--- src/rtl/spart_pkg.sv ---
// Shared SPART definitions: receiver state encoding, oversampling ratio and bus register map.
package spart_pkg;

  typedef enum logic [2:0] {
    IDLE,
    START,
    DATA,
    STOP,
    BREAK
  } rx_state_t;

  localparam int OVERSAMPLE = 16;

  localparam logic [1:0] ADDR_DATA = 2'b00;
  localparam logic [1:0] ADDR_STAT = 2'b01;
  localparam logic [1:0] ADDR_DBL  = 2'b10;
  localparam logic [1:0] ADDR_DBH  = 2'b11;

endpackage

--- src/rtl/spart_rx_if.sv ---
// Receiver-side signal bundle: serial line, baud enable, bus read strobe and status/data outputs.
interface spart_rx_if #(
  parameter int DATA_BITS = 8
);
  logic                 rxd;
  logic                 brg_tick;
  logic                 rd_ack;
  logic [DATA_BITS-1:0] rx_data;
  logic                 rda;
  logic                 fe;
  logic                 oe;

  // Receiver side
  modport slave (
    input  rxd, brg_tick, rd_ack,
    output rx_data, rda, fe, oe
  );

  // Bus / line side
  modport master (
    output rxd, brg_tick, rd_ack,
    input  rx_data, rda, fe, oe
  );
endinterface

--- src/rtl/spart_sync.sv ---
// Multi-flop synchroniser for an asynchronous single-bit input, with a selectable reset level.
module spart_sync #(
  parameter int   STAGES    = 2,
  parameter logic RESET_VAL = 1'b1
) (
  input  logic clk,
  input  logic rst_n,
  input  logic d,
  output logic q
);

  logic [STAGES-1:0] stage_reg;

  // Shift the input through the flop chain; the oldest stage is the synchronised output
  always_ff @(posedge clk or negedge rst_n) begin
    if (!rst_n) stage_reg <= {STAGES{RESET_VAL}};
    else        stage_reg <= {stage_reg[STAGES-2:0], d};
  end

  assign q = stage_reg[STAGES-1];

endmodule

--- src/rtl/spart_rx.sv ---
// SPART receiver: 16x-oversampled 8N1 deserialiser with data-available, framing and overrun flags.
module spart_rx
  import spart_pkg::*;
#(
  parameter int DATA_BITS   = 8,
  parameter int OVERSAMPLE  = spart_pkg::OVERSAMPLE,
  parameter int SYNC_STAGES = 2
) (
  input logic        clk,
  input logic        rst_n,
  spart_rx_if.slave  bus
);

  localparam int TW = $clog2(OVERSAMPLE);
  localparam int BW = $clog2(DATA_BITS + 1);
  localparam logic [TW-1:0] TICK_MID  = TW'(OVERSAMPLE / 2 - 1);
  localparam logic [TW-1:0] TICK_LAST = TW'(OVERSAMPLE - 1);
  localparam logic [BW-1:0] BIT_LAST  = BW'(DATA_BITS - 1);

  logic                 rxd_s;
  rx_state_t            state;
  logic [TW-1:0]        tick_cnt;
  logic [BW-1:0]        bit_cnt;
  logic [DATA_BITS-1:0] shreg;
  logic [DATA_BITS-1:0] rx_data_reg;
  logic                 rda_reg;
  logic                 fe_reg;
  logic                 oe_reg;
  logic                 complete;

  spart_sync #(
    .STAGES    (SYNC_STAGES),
    .RESET_VAL (1'b1)
  ) u_sync (
    .clk   (clk),
    .rst_n (rst_n),
    .d     (bus.rxd),
    .q     (rxd_s)
  );

  // Stop-bit sample instant: the frame is handed to the output registers on this clock
  assign complete = bus.brg_tick && (state == STOP) && (tick_cnt == TICK_LAST);

  // Frame FSM: advances only on baud ticks, counters cleared on every state entry
  always_ff @(posedge clk or negedge rst_n) begin
    if (!rst_n) begin
      state    <= IDLE;
      tick_cnt <= '0;
      bit_cnt  <= '0;
      shreg    <= '0;
    end else if (bus.brg_tick) begin
      case (state)
        IDLE: begin
          if (!rxd_s) begin
            state    <= START;
            tick_cnt <= '0;
            bit_cnt  <= '0;
          end
        end
        START: begin
          if (tick_cnt == TICK_MID) begin
            // A line that is high again at mid start bit was only a glitch
            state    <= rxd_s ? IDLE : DATA;
            tick_cnt <= '0;
            bit_cnt  <= '0;
          end else begin
            tick_cnt <= tick_cnt + TW'(1);
          end
        end
        DATA: begin
          if (tick_cnt == TICK_LAST) begin
            // LSB arrives first, so shift in from the top
            shreg    <= {rxd_s, shreg[DATA_BITS-1:1]};
            tick_cnt <= '0;
            if (bit_cnt == BIT_LAST) begin
              state   <= STOP;
              bit_cnt <= '0;
            end else begin
              bit_cnt <= bit_cnt + BW'(1);
            end
          end else begin
            tick_cnt <= tick_cnt + TW'(1);
          end
        end
        STOP: begin
          if (tick_cnt == TICK_LAST) begin
            // A low stop bit means the line may be in break; wait for idle before rearming
            state    <= rxd_s ? IDLE : BREAK;
            tick_cnt <= '0;
            bit_cnt  <= '0;
          end else begin
            tick_cnt <= tick_cnt + TW'(1);
          end
        end
        BREAK: begin
          if (rxd_s) begin
            state    <= IDLE;
            tick_cnt <= '0;
            bit_cnt  <= '0;
          end
        end
        default: begin
          state    <= IDLE;
          tick_cnt <= '0;
          bit_cnt  <= '0;
        end
      endcase
    end
  end

  // Output registers: completion has priority over a coincident bus read
  always_ff @(posedge clk or negedge rst_n) begin
    if (!rst_n) begin
      rx_data_reg <= '0;
      rda_reg     <= 1'b0;
      fe_reg      <= 1'b0;
      oe_reg      <= 1'b0;
    end else if (complete) begin
      rx_data_reg <= shreg;
      rda_reg     <= 1'b1;
      fe_reg      <= ~rxd_s;
      oe_reg      <= rda_reg & ~bus.rd_ack;
    end else if (bus.rd_ack) begin
      rda_reg <= 1'b0;
      fe_reg  <= 1'b0;
      oe_reg  <= 1'b0;
    end
  end

  assign bus.rx_data = rx_data_reg;
  assign bus.rda     = rda_reg;
  assign bus.fe      = fe_reg;
  assign bus.oe      = oe_reg;

endmodule

--- src/flat_wrapper.sv ---
// flat-port wrapper written by rule: the top's interface ports become plain ports
module spart_rx_flat import spart_pkg::*;
#(
  parameter int DATA_BITS   = 8,
  parameter int OVERSAMPLE  = spart_pkg::OVERSAMPLE,
  parameter int SYNC_STAGES = 2
)
  (clk, rst_n, bus_rxd, bus_brg_tick, bus_rd_ack, bus_rx_data, bus_rda, bus_fe, bus_oe);
  spart_rx_if #(.DATA_BITS(DATA_BITS)) bus_i ();
  input logic clk;
  input logic rst_n;
  input wire logic [$bits(bus_i.rxd)-1:0] bus_rxd;
  input wire logic [$bits(bus_i.brg_tick)-1:0] bus_brg_tick;
  input wire logic [$bits(bus_i.rd_ack)-1:0] bus_rd_ack;
  output wire logic [$bits(bus_i.rx_data)-1:0] bus_rx_data;
  output wire logic [$bits(bus_i.rda)-1:0] bus_rda;
  output wire logic [$bits(bus_i.fe)-1:0] bus_fe;
  output wire logic [$bits(bus_i.oe)-1:0] bus_oe;
  assign bus_i.rxd = bus_rxd;
  assign bus_i.brg_tick = bus_brg_tick;
  assign bus_i.rd_ack = bus_rd_ack;
  assign bus_rx_data = bus_i.rx_data;
  assign bus_rda = bus_i.rda;
  assign bus_fe = bus_i.fe;
  assign bus_oe = bus_i.oe;
  spart_rx #(.DATA_BITS(DATA_BITS), .OVERSAMPLE(OVERSAMPLE), .SYNC_STAGES(SYNC_STAGES)) u_core (.clk(clk), .rst_n(rst_n), .bus(bus_i));
endmodule
--- config.mk ---
export PLATFORM = asap7
export DESIGN_NAME = spart_rx_flat
export DESIGN_NICKNAME = d
export VERILOG_FILES = /design/src/rtl/spart_pkg.sv /design/src/rtl/spart_rx_if.sv /design/src/rtl/spart_sync.sv /design/src/rtl/spart_rx.sv /design/src/flat_wrapper.sv
export SDC_FILE = /design/constraint.sdc
export NUM_CORES = 1
export LEC_CHECK = 0
export BUFFER_PORTS_ARGS = -buffer_cell BUFx2_ASAP7_75t_R
export CELL_PAD_IN_SITES_DETAIL_PLACEMENT = 1
export CELL_PAD_IN_SITES_GLOBAL_PLACEMENT = 2
export CORE_MARGIN = 1
export CORE_UTILIZATION = 43
export CORNER = WC
export CTS_BUF_LIST = BUFx4_ASAP7_75t_R BUFx8_ASAP7_75t_R BUFx16f_ASAP7_75t_R
export CTS_CLUSTER_SIZE = 14
export DETAILED_ROUTE_END_ITERATION = 8
export PLACE_DENSITY = 0.9
export SYNTH_ARGS = -nofsm -noshare
export SYNTH_HDL_FRONTEND = slang
export SYNTH_HIERARCHICAL = 1
export SYNTH_MINIMUM_KEEP_SIZE = 0
export SYNTH_SLANG_ARGS = --single-unit
--- constraint.sdc ---
# times in ps, capacitances in fF
create_clock -name clk -period 1180 [get_ports clk]
set_input_delay 236 -clock clk [delete_from_list [all_inputs] [get_ports clk]]
set_output_delay 236 -clock clk [all_outputs]
set_load 1 [all_outputs]
### Yosys cells after proc, flatten, opt, wreduce, memory -nomap -nowiden

Index checks and enable logic that the tools add are counted.

| word-level totals | value |
|---|---|
| input bits | 5 |
| word-level logic and storage cells | 59 |
| register bits after elaboration | 32 |
| output and inout port bits | 11 |

| cells by class | value |
|---|---|
| $add $sub $neg | 2 |
| multiplexer cells | 23 |
| reductions and logical operators | 9 |
| equal/unequal tests | 13 |
| bitwise operators | 3 |

Operator list:

| kind | number |
|---|---|
| 2-to-1 mux 4 bit | 8 |
| 2-to-1 mux 3 bit | 7 |
| case mux 4 bit (5 select lines) | 1 |
| case mux 4 bit (4 select lines) | 1 |
| case mux 3 bit (5 select lines) | 1 |
| adder 4 x 1 -> 4 bit (second input constant) | 2 |
| equality test 4 x 3 -> 1 bit (second input constant) | 2 |
| AND reduction 7 bit | 1 |
| equality test 3 x 2 -> 1 bit (second input constant) | 2 |
| != test 2 x 1 -> 1 bit (second input constant) | 3 |
| != test 2 bit (second input constant) | 3 |
| AND reduction 3 bit | 2 |
| AND reduction 6 bit | 1 |
| equality test 4 bit (second input constant) | 1 |
| 2-to-1 mux 1 bit | 4 |
| equality test 3 x 1 -> 1 bit (second input constant) | 1 |
| equality test 3 bit (second input constant) | 1 |
| zero test 3 bit | 1 |
| logical AND 1 bit | 2 |
| 2-to-1 mux 2 bit | 1 |
| NOT 1 bit | 2 |
| nonzero test 2 bit | 1 |
| OR reduction 2 bit | 1 |
| AND 1 bit | 1 |

### Logic depth before layout (Yosys ltp)

Gate-level depths: netlist (run 1).

| depth | value |
|---|---|
| depth after elaboration | 4 |
| mapped depth | 7 |
| depth with buffers taken out | 5 |

### Modules after synthesis

The synthesis (run 1) kept the hierarchy.

Modules (own cells, without submodules):

| module | seq. area each (um^2) | cells each | area each (um^2) | instances |
|---|---|---|---|---|
| spart_rx | 11.372 | 158 | 22.818 | 1 |
| spart_sync | 0.758 | 5 | 0.948 | 1 |

### Worst setup path before layout (run 1)

No wires, ideal clock.

| timing | value |
|---|---|
| path kind | input -> register |
| from | input bus_brg_tick |
| to | register u_core.oe_reg (netlist: u_core/bus.oe) |
| stages on the path | 5 |
| arrival | 441.9 ps |
| path buffers | 2 |
| library setup time | 10.9 ps |
| required time | 1169.1 ps |
| path slack | 727.2 ps |
| cell sequence | INVx1 > OR5x1 > BUFx3 > OA211x2 > BUFx3 |

| between the ends | value |
|---|---|
| cells in the longest elaborated chain, start to end | 3 |
| elaborated cells between the ends (all ways) | 4 |
| those cells by class | mux: 1; reduce/logical: 3 |

Ends and longest elaborated chain:

| item | RTL line | source |
|---|---|---|
| from (decl) | flat_wrapper.sv:13 | `input wire logic [$bits(bus_i.brg_tick)-1:0] bus_brg_tick;` |
| logical AND 1 bit (*) (2 in series) | spart_rx.sv:42 | `assign complete = bus.brg_tick && (state == STOP) && (tick_cnt == TICK_LAST);` |
| 2-to-1 mux 1 bit / nonzero test 2 bit (equally long branches) | n/a |  |
| to (signal assigned) | spart_rx.sv:122 | `oe_reg <= rda_reg & ~bus.rd_ack;` |
| to (decl) | spart_rx.sv:28 | `logic oe_reg;` |

Mark *: on every way between the ends. The rest lies on a longest branch, timed or not.
A chain may end at the register's enable or synchronous reset.

### Worst setup path in the final report (run 1)

| timing | value |
|---|---|
| from | register u_core.oe_reg (netlist: u_core/bus.oe) |
| to | output bus_oe |

RTL lines:

| item | RTL line | source |
|---|---|---|
| to (decl) | flat_wrapper.sv:18 | `output wire logic [$bits(bus_i.oe)-1:0] bus_oe;` |

No word-level cell between the ends.

==> key figures, run 1 <==
Power
  – Worst ir drop on vdd: 0.708 mV
  – Leakage power: 261 nW
  – Power per standard cell area: 2590 nW/µm²
  – Overall power of the completed layout: 0.0709 mW

Setup path
  – List of cells traversed by the critical path: INVx1, BUFx2
  – Kind of start point of the critical path: flip-flop
  – Worst path required time: 944 ps
  – Endpoint kind of the worst setup timing path: output pin
  – Critical path type: flip-flop to output pin
  – Buffering stage count on the worst path with inverters included: 2
  – R2r setup slk: 720 ps
  – Kind of cell with the highest combined delay on the critical path: flip-flops
  – Max incr delay on CP: 103 ps
  – Slowest-stage cell, CP: DFFASRHQNx1
  – Crit-path max FO: 2
  – Critical path arrival: 231 ps

CTS
  – Clock transition at the register clock pins on the worst setup and hold paths after CTS: 33 ps
  – Count of clock tree sinks: 32
  – Clock tree from TritonCTS: built
  – Number of CTS-inserted buffers: 5
  – Post-cts gate resize count: 0
  – Number of buffers on the longest clock path: 2
  – Number of buffers added for setup after CTS: 0
  – CTS Hold Buffers Added: 0
  – Worst-skew pair later-pin latency: 79 ps
  – H-tree Lvls: 2
  – Clock root buffer: BUFx4

Floorplanning
  – Placeable Area: 53.9 µm²
  – Vertical extent of the die: 9.43 µm
  – Top Ports: 16
  – Die ar.: 89.0 µm²
  – Initial core utilization: 44.1%
  – DIE WIDTH: 9.43 µm
  – Number of core rows: 27

Synth
  – Total standard cell area after synthesis: 23.8 µm²
  – Cell types occupying the most area after synthesis: DFFASRHQNx1, AND2x2, AOI21x1
  – Post-synth top flop: DFFASRHQNx1
  – Ranking of synthesized cells by instance count: DFFASRHQNx1, INVx1, AND2x2, AOI21x1, AO21x1
  – Count of different cell masters after synthesis: 31
  – Async S/R FF share, synth: 100%
  – Number of flip-flops and latches in the synthesized netlist: 32
  – Area leader, netlist: DFFASRHQNx1
  – Mean area per synthesized cell: 0.146 µm²
  – Most instantiated library cell after synthesis: DFFASRHQNx1
  – Post-Synthesis Cells: 163
  – Yosys warning total: 34
  – Fraction of the yosys area taken by sequential cells: 51.0%
  – Share of Yosys cell area claimed by the top area cell type: 51.0%

Drt
  – Final routed wire length divided by cell count: 1.63 µm
  – Detailed Route WL: 419 µm
  – Avg Vias per Cell: 6.03
  – DR iter-0 viols: 33
  – ANT nets after route: 0
  – M4 WL post-DR: 31 µm
  – Total vias in the final route: 1550
  – Number of detailed-route iterations in the first pass: 3
  – Routed length on M2: 158 µm
  – DR DRC count: 0
  – Amount of wire on M3 after detailed routing: 217 µm

Timing
  – Count of final hold-check violations: 0
  – Number of slew-limit violations in the final report: 0
  – Slew at the pin closest to its max-slew limit: 222 ps
  – Setup total negative slack: 0 ps
  – Relative slew margins: 30.6%
  – Worst setup skew after layout: 4.56 ps
  – Endpoints failing setup: 0
  – Ratio of final minimum period to clock period: 39.6%
  – Top achievable clock speed: 2140 MHz
  – Setup repair after global routing missed its margin: false
  – Period minus WS final: 467 ps

Cells and area
  – Fraction of layout cells with a size suffix above 1: 30.5%
  – Final net count: 207
  – Synthesis-to-finish area growth: 15.2%
  – Layout filler cell count: 381
  – Number of diodes: 0

Job
  – Number of max-capacitance violations reported: 0

Global route
  – Tot GR Track Use: 6.31%
  – Total congestion overflow: 0
  – Largest net degree at the start of global routing: 33
  – Vias in the first global route: 1533
  – Global-route wire length before repair: 709 µm

Placement
  – GPL Wtd Cong: 0.538
  – HPWL after detailed placement: 306 µm
  – Number of input and output port buffers inserted: 15

Status
  – Result of the run: finished clean

Min path
  – HP Class: flip-flop to flip-flop
[kinds of logic after synthesis]
logic type | synth area share, %
simple gates | 20.4
buf+inv | 9.94
flops | 51.0
compound gates | 17.6
other cells | 0.368
xor+xnor | 0.675
[where the power goes]
part / total (mW) / switching (mW) / internal (mW) / leakage, nW
logic: 0.0256 / 0.0130 / 0.0124 / 168
clock network: 0.0159 / 0.00913 / 0.00677 / 11.4
registers: 0.0294 / 0.00463 / 0.0247 / 81.6
total: 0.0709 / 0.0268 / 0.0439 / 261
[metrics by stage]
| step | area (µm²) | std cells | hold slack [ps] | util (%) | worst slack, ps |
|---|---|---|---|---|---|
| 4_1_cts | 27.4 | 257 | 71.6 | 50.7 | 711 |
| 3_3_place_gp | 26.6 | 249 | 75.2 | 49.4 | 658 |
| 3_5_place_dp | 26.6 | 249 | 75.3 | 49.4 | 653 |
| 5_1_grt | 27.4 | 257 | 71.6 | 50.7 | 704 |
| 2_1_floorplan | 25.1 | 193 | 74.3 | - | 727 |
| 6_report | 27.4 | 257 | 70.6 | 50.7 | 713 |
[cell usage in the layout, fill, tap and decap left out]
cell type    synthesis  layout
AND2x2              21      21
AND3x1               5       5
AND3x2               1       1
AND4x1               3       3
AND4x2               1       1
AND5x1               2       2
AO21x1               7       7
AO32x1               4       4
AOI21x1             15      15
BUFx2                6      15
BUFx4                0       5
DFFASRHQNx1         32      32
INVx1               24      24
INVx2                1       2
INVx3                2       3
INVx4                0       1
NAND2x1              3       3
NOR2x1               2       2
NOR3x1               1       1
OA211x2              3       3
OA21x2               4       4
OA31x2               1       1
OAI21x1              2       2
OAI22x1              1       1
OR2x2                2       2
OR3x1                3       3
OR4x1                3       3
OR4x2                2       2
OR5x1                2       2
TIEHIx1              2      32
XOR2x2               1       1
[final timing paths]
kind | start | endpoint | depth (start not counted)
setup / recovery | u_core/bus.oe | bus_oe | 2
hold / removal | u_core/u_sync/stage_reg[0] | u_core/u_sync/stage_reg[1] | 1
setup reg to reg | u_core/state[2] | u_core/bus.fe | 4
hold reg to reg | u_core/u_sync/stage_reg[0] | u_core/u_sync/stage_reg[1] | 1
max in group asynchronous | rst_n | u_core/u_sync/stage_reg[0] | 1
min in group asynchronous | rst_n | u_core/bus.rx_data[2] | 1
[final cells by class]
cell class              instances  area (µm²)  area share [%]
flip-flops and latches         32        12.1            44.3
tie cells                      32        1.40            5.11
well taps                      54        1.57            5.75
clock inverters                 3       0.219           0.799
multi-input cells              89        9.19            33.6
repair buffers                 15        1.09            4.00
clock buffers                   5       0.510            1.86
inverters                      27        1.25            4.58
[routing by layer]
layer | global-route usage [%] | part of all wire, %
M2 | 13.3 | 38
M3 | 12.7 | 52
M4 | 2.64 | 7.4
M5 | 2.17 | 2.6
M6 | 0 | 0
M7 | 0 | 0
Power figures use the tool's default switching activity.
==> run 2, diff against run 1 <==
--- a/config.mk
+++ b/config.mk
@@ -9,12 +9,12 @@
 export CELL_PAD_IN_SITES_DETAIL_PLACEMENT = 1
 export CELL_PAD_IN_SITES_GLOBAL_PLACEMENT = 2
 export CORE_MARGIN = 1
-export CORE_UTILIZATION = 43
+export CORE_UTILIZATION = 36
 export CORNER = WC
 export CTS_BUF_LIST = BUFx4_ASAP7_75t_R BUFx8_ASAP7_75t_R BUFx16f_ASAP7_75t_R
 export CTS_CLUSTER_SIZE = 14
 export DETAILED_ROUTE_END_ITERATION = 8
-export PLACE_DENSITY = 0.9
+export PLACE_DENSITY = 0.81
 export SYNTH_ARGS = -nofsm -noshare
 export SYNTH_HDL_FRONTEND = slang
 export SYNTH_HIERARCHICAL = 1
==> constraint.sdc (replaced) <==
# times in ps, capacitances in fF
create_clock -name clk -period 387 [get_ports clk]
set_input_delay 77.4 -clock clk [delete_from_list [all_inputs] [get_ports clk]]
set_output_delay 77.4 -clock clk [all_outputs]
set_load 1 [all_outputs]
==> key figures, run 2 (synthesis gave the netlist of run 1 again) <==
Status
  – Result of the run: finished clean

Timing
  – Period minus WS final: 383 ps
  – Top achievable clock speed: 2610 MHz
  – Ratio of final minimum period to clock period: 99.0%
  – Setup repair after global routing missed its margin: true
  – Post-Route Hold Slack: 24.1 ps
  – Worst setup skew after layout: 5.37 ps
  – Number of slew-limit violations in the final report: 0
  – Count of final hold-check violations: 0
  – Endpoints failing setup: 0
  – Slew at the pin closest to its max-slew limit: 224 ps
  – Relative slew margins: 29.9%

Setup path
  – Kind of start point of the critical path: flip-flop
  – Critical register-to-register path startpoint: u_core/tick_cnt[0]
  – Endpoint kind of the worst setup timing path: flip-flop
  – Crit-path max FO: 11
  – List of cells traversed by the critical path: OR4x2, OR5x1, BUFx6f, NAND2x1, OA211x2
  – Buffering stage count on the worst path with inverters included: 1
  – Kind of cell with the highest combined delay on the critical path: simple AND/OR/NAND/NOR gates
  – Critical path arrival: 434 ps
  – Worst reg2reg path endpoint: u_core/bus.oe
  – Slowest-stage cell, CP: DFFASRHQNx1
  – Depth of the worst register-to-register path: 5
  – Worst path required time: 438 ps
  – Critical path type: flip-flop to flip-flop
  – R2r setup slk: 4 ps
  – Max incr delay on CP: 97 ps

CTS
  – Number of CTS-inserted buffers: 5
  – Clock transition at the register clock pins on the worst setup and hold paths after CTS: 29 ps
  – H-tree Lvls: 2
  – Number of buffers on the longest clock path: 2
  – Clock root buffer: BUFx4
  – Clock tree from TritonCTS: built
  – Worst-skew pair later-pin latency: 79 ps
  – Count of clock tree sinks: 32

Drt
  – DR iter-0 viols: 7
  – ANT nets after route: 0
  – Final routed wire length divided by cell count: 1.65 µm
  – Avg Vias per Cell: 5.82
  – Total vias in the final route: 1629
  – DR DRC count: 0
  – Number of detailed-route iterations in the first pass: 4
  – Detailed Route WL: 461 µm

Floorplanning
  – Top Ports: 16
  – DIE WIDTH: 10.1 µm
  – Die ar.: 102 µm²
  – Number of core rows: 29
  – Placeable Area: 63.0 µm²
  – Vertical extent of the die: 10.1 µm
  – Initial core utilization: 37.7%

Placement
  – HPWL after detailed placement: 342 µm
  – Number of input and output port buffers inserted: 15
  – GPL Wtd Cong: 0.542

Power
  – Worst ir drop on vdd: 2.05 mV
  – Leakage power: 316 nW
  – Power per standard cell area: 7960 nW/µm²

Global route
  – Tot GR Track Use: 6.02%
  – Largest net degree at the start of global routing: 33
  – Vias in the first global route: 1612
  – Global-route wire length before repair: 773 µm
  – Total congestion overflow: 0

Job
  – Number of max-capacitance violations reported: 0

Cells and area
  – Number of diodes: 0
  – Final net count: 226
  – Fraction of layout cells with a size suffix above 1: 36.9%
  – Synthesis-to-finish area growth: 25.2%
  – Highest-count cells in the layout ignoring fill and taps: DFFASRHQNx1, TIEHIx1, BUFx2
  – Final core utilization: 47.2%

Min path
  – End of the worst hold path: u_core/u_sync/stage_reg[0]
  – WHS Path Cells: 2
  – Worst Hold Launch: bus_rxd
  – HP Class: input port to flip-flop
-- run 2: layer usage --
metal  track usage (%)  routed length [µm]  vias to the layer above
M1                   -                   -                      619
M3                12.2                 241                       59
M5                1.99                  13                        0
M2                13.2                 172                      933
M6                   0                   0                        0
M4                2.03                  34                       18
M7                   0                   0                        -
-- run 2: worst max-delay path by stage --
stage / from / end / cells past startpoint
after floorplan: u_core/tick_cnt[0] / u_core/bit_cnt[2] / 6
after global placement: u_core/tick_cnt[1] / u_core/state[0] / 5
after detailed placement: u_core/tick_cnt[1] / u_core/state[0] / 5
after CTS: u_core/tick_cnt[2] / u_core/state[0] / 5
after global routing: u_core/tick_cnt[0] / u_core/bus.oe / 5
final: u_core/tick_cnt[0] / u_core/bus.oe / 5
-- run 2: area by class of cell --
| cell class | instances | area [µm²] |
|---|---|---|
| Tap cell | 58 | 1.69 |
| Timing Repair Buffer | 34 | 2.70 |
| Clock inverter | 2 | 0.117 |
| Clock buffer | 6 | 0.685 |
| Multi-Input combinational cell | 89 | 9.78 |
| Sequential cell | 32 | 12.1 |
| Tie cell | 32 | 1.40 |
| Inverter | 27 | 1.25 |
| Fill cell | 421 | 33.2 |
-- run 2: timing repair --
item	4_1_cts	5_1_grt
pin swaps	1	2
setup buffers	1	1
hold buffers	1	0
gates resized for setup	2	1
setup endpoints to repair	1	6
hold endpoints to repair	1	0
-- run 2: per-stage QoR --
stage / cells / power, mW / setup TNS, ps / cell area [µm²] / setup WS (ps)
after floorplan: 193 / 0.167 / -123 / 25.8 / -16.6
after CTS: 279 / 0.235 / 0 / 29.7 / 1.60
final: 280 / 0.237 / 0 / 29.8 / 3.94
after detailed placement: 269 / 0.181 / 0 / 28.7 / 1.27
after global placement: 269 / 0.179 / 0 / 28.7 / 5.75
after global routing: 280 / 0.245 / -8.84 / 29.8 / -5.85
-- run 2: power breakdown --
group          leakage (nW)  total, mW  switching, mW  internal (mW)
clock                  13.0     0.0525         0.0265         0.0260
combinational           222      0.101         0.0512         0.0494
sequential             81.6     0.0835        0.00821         0.0752
total                   316      0.237         0.0859          0.151
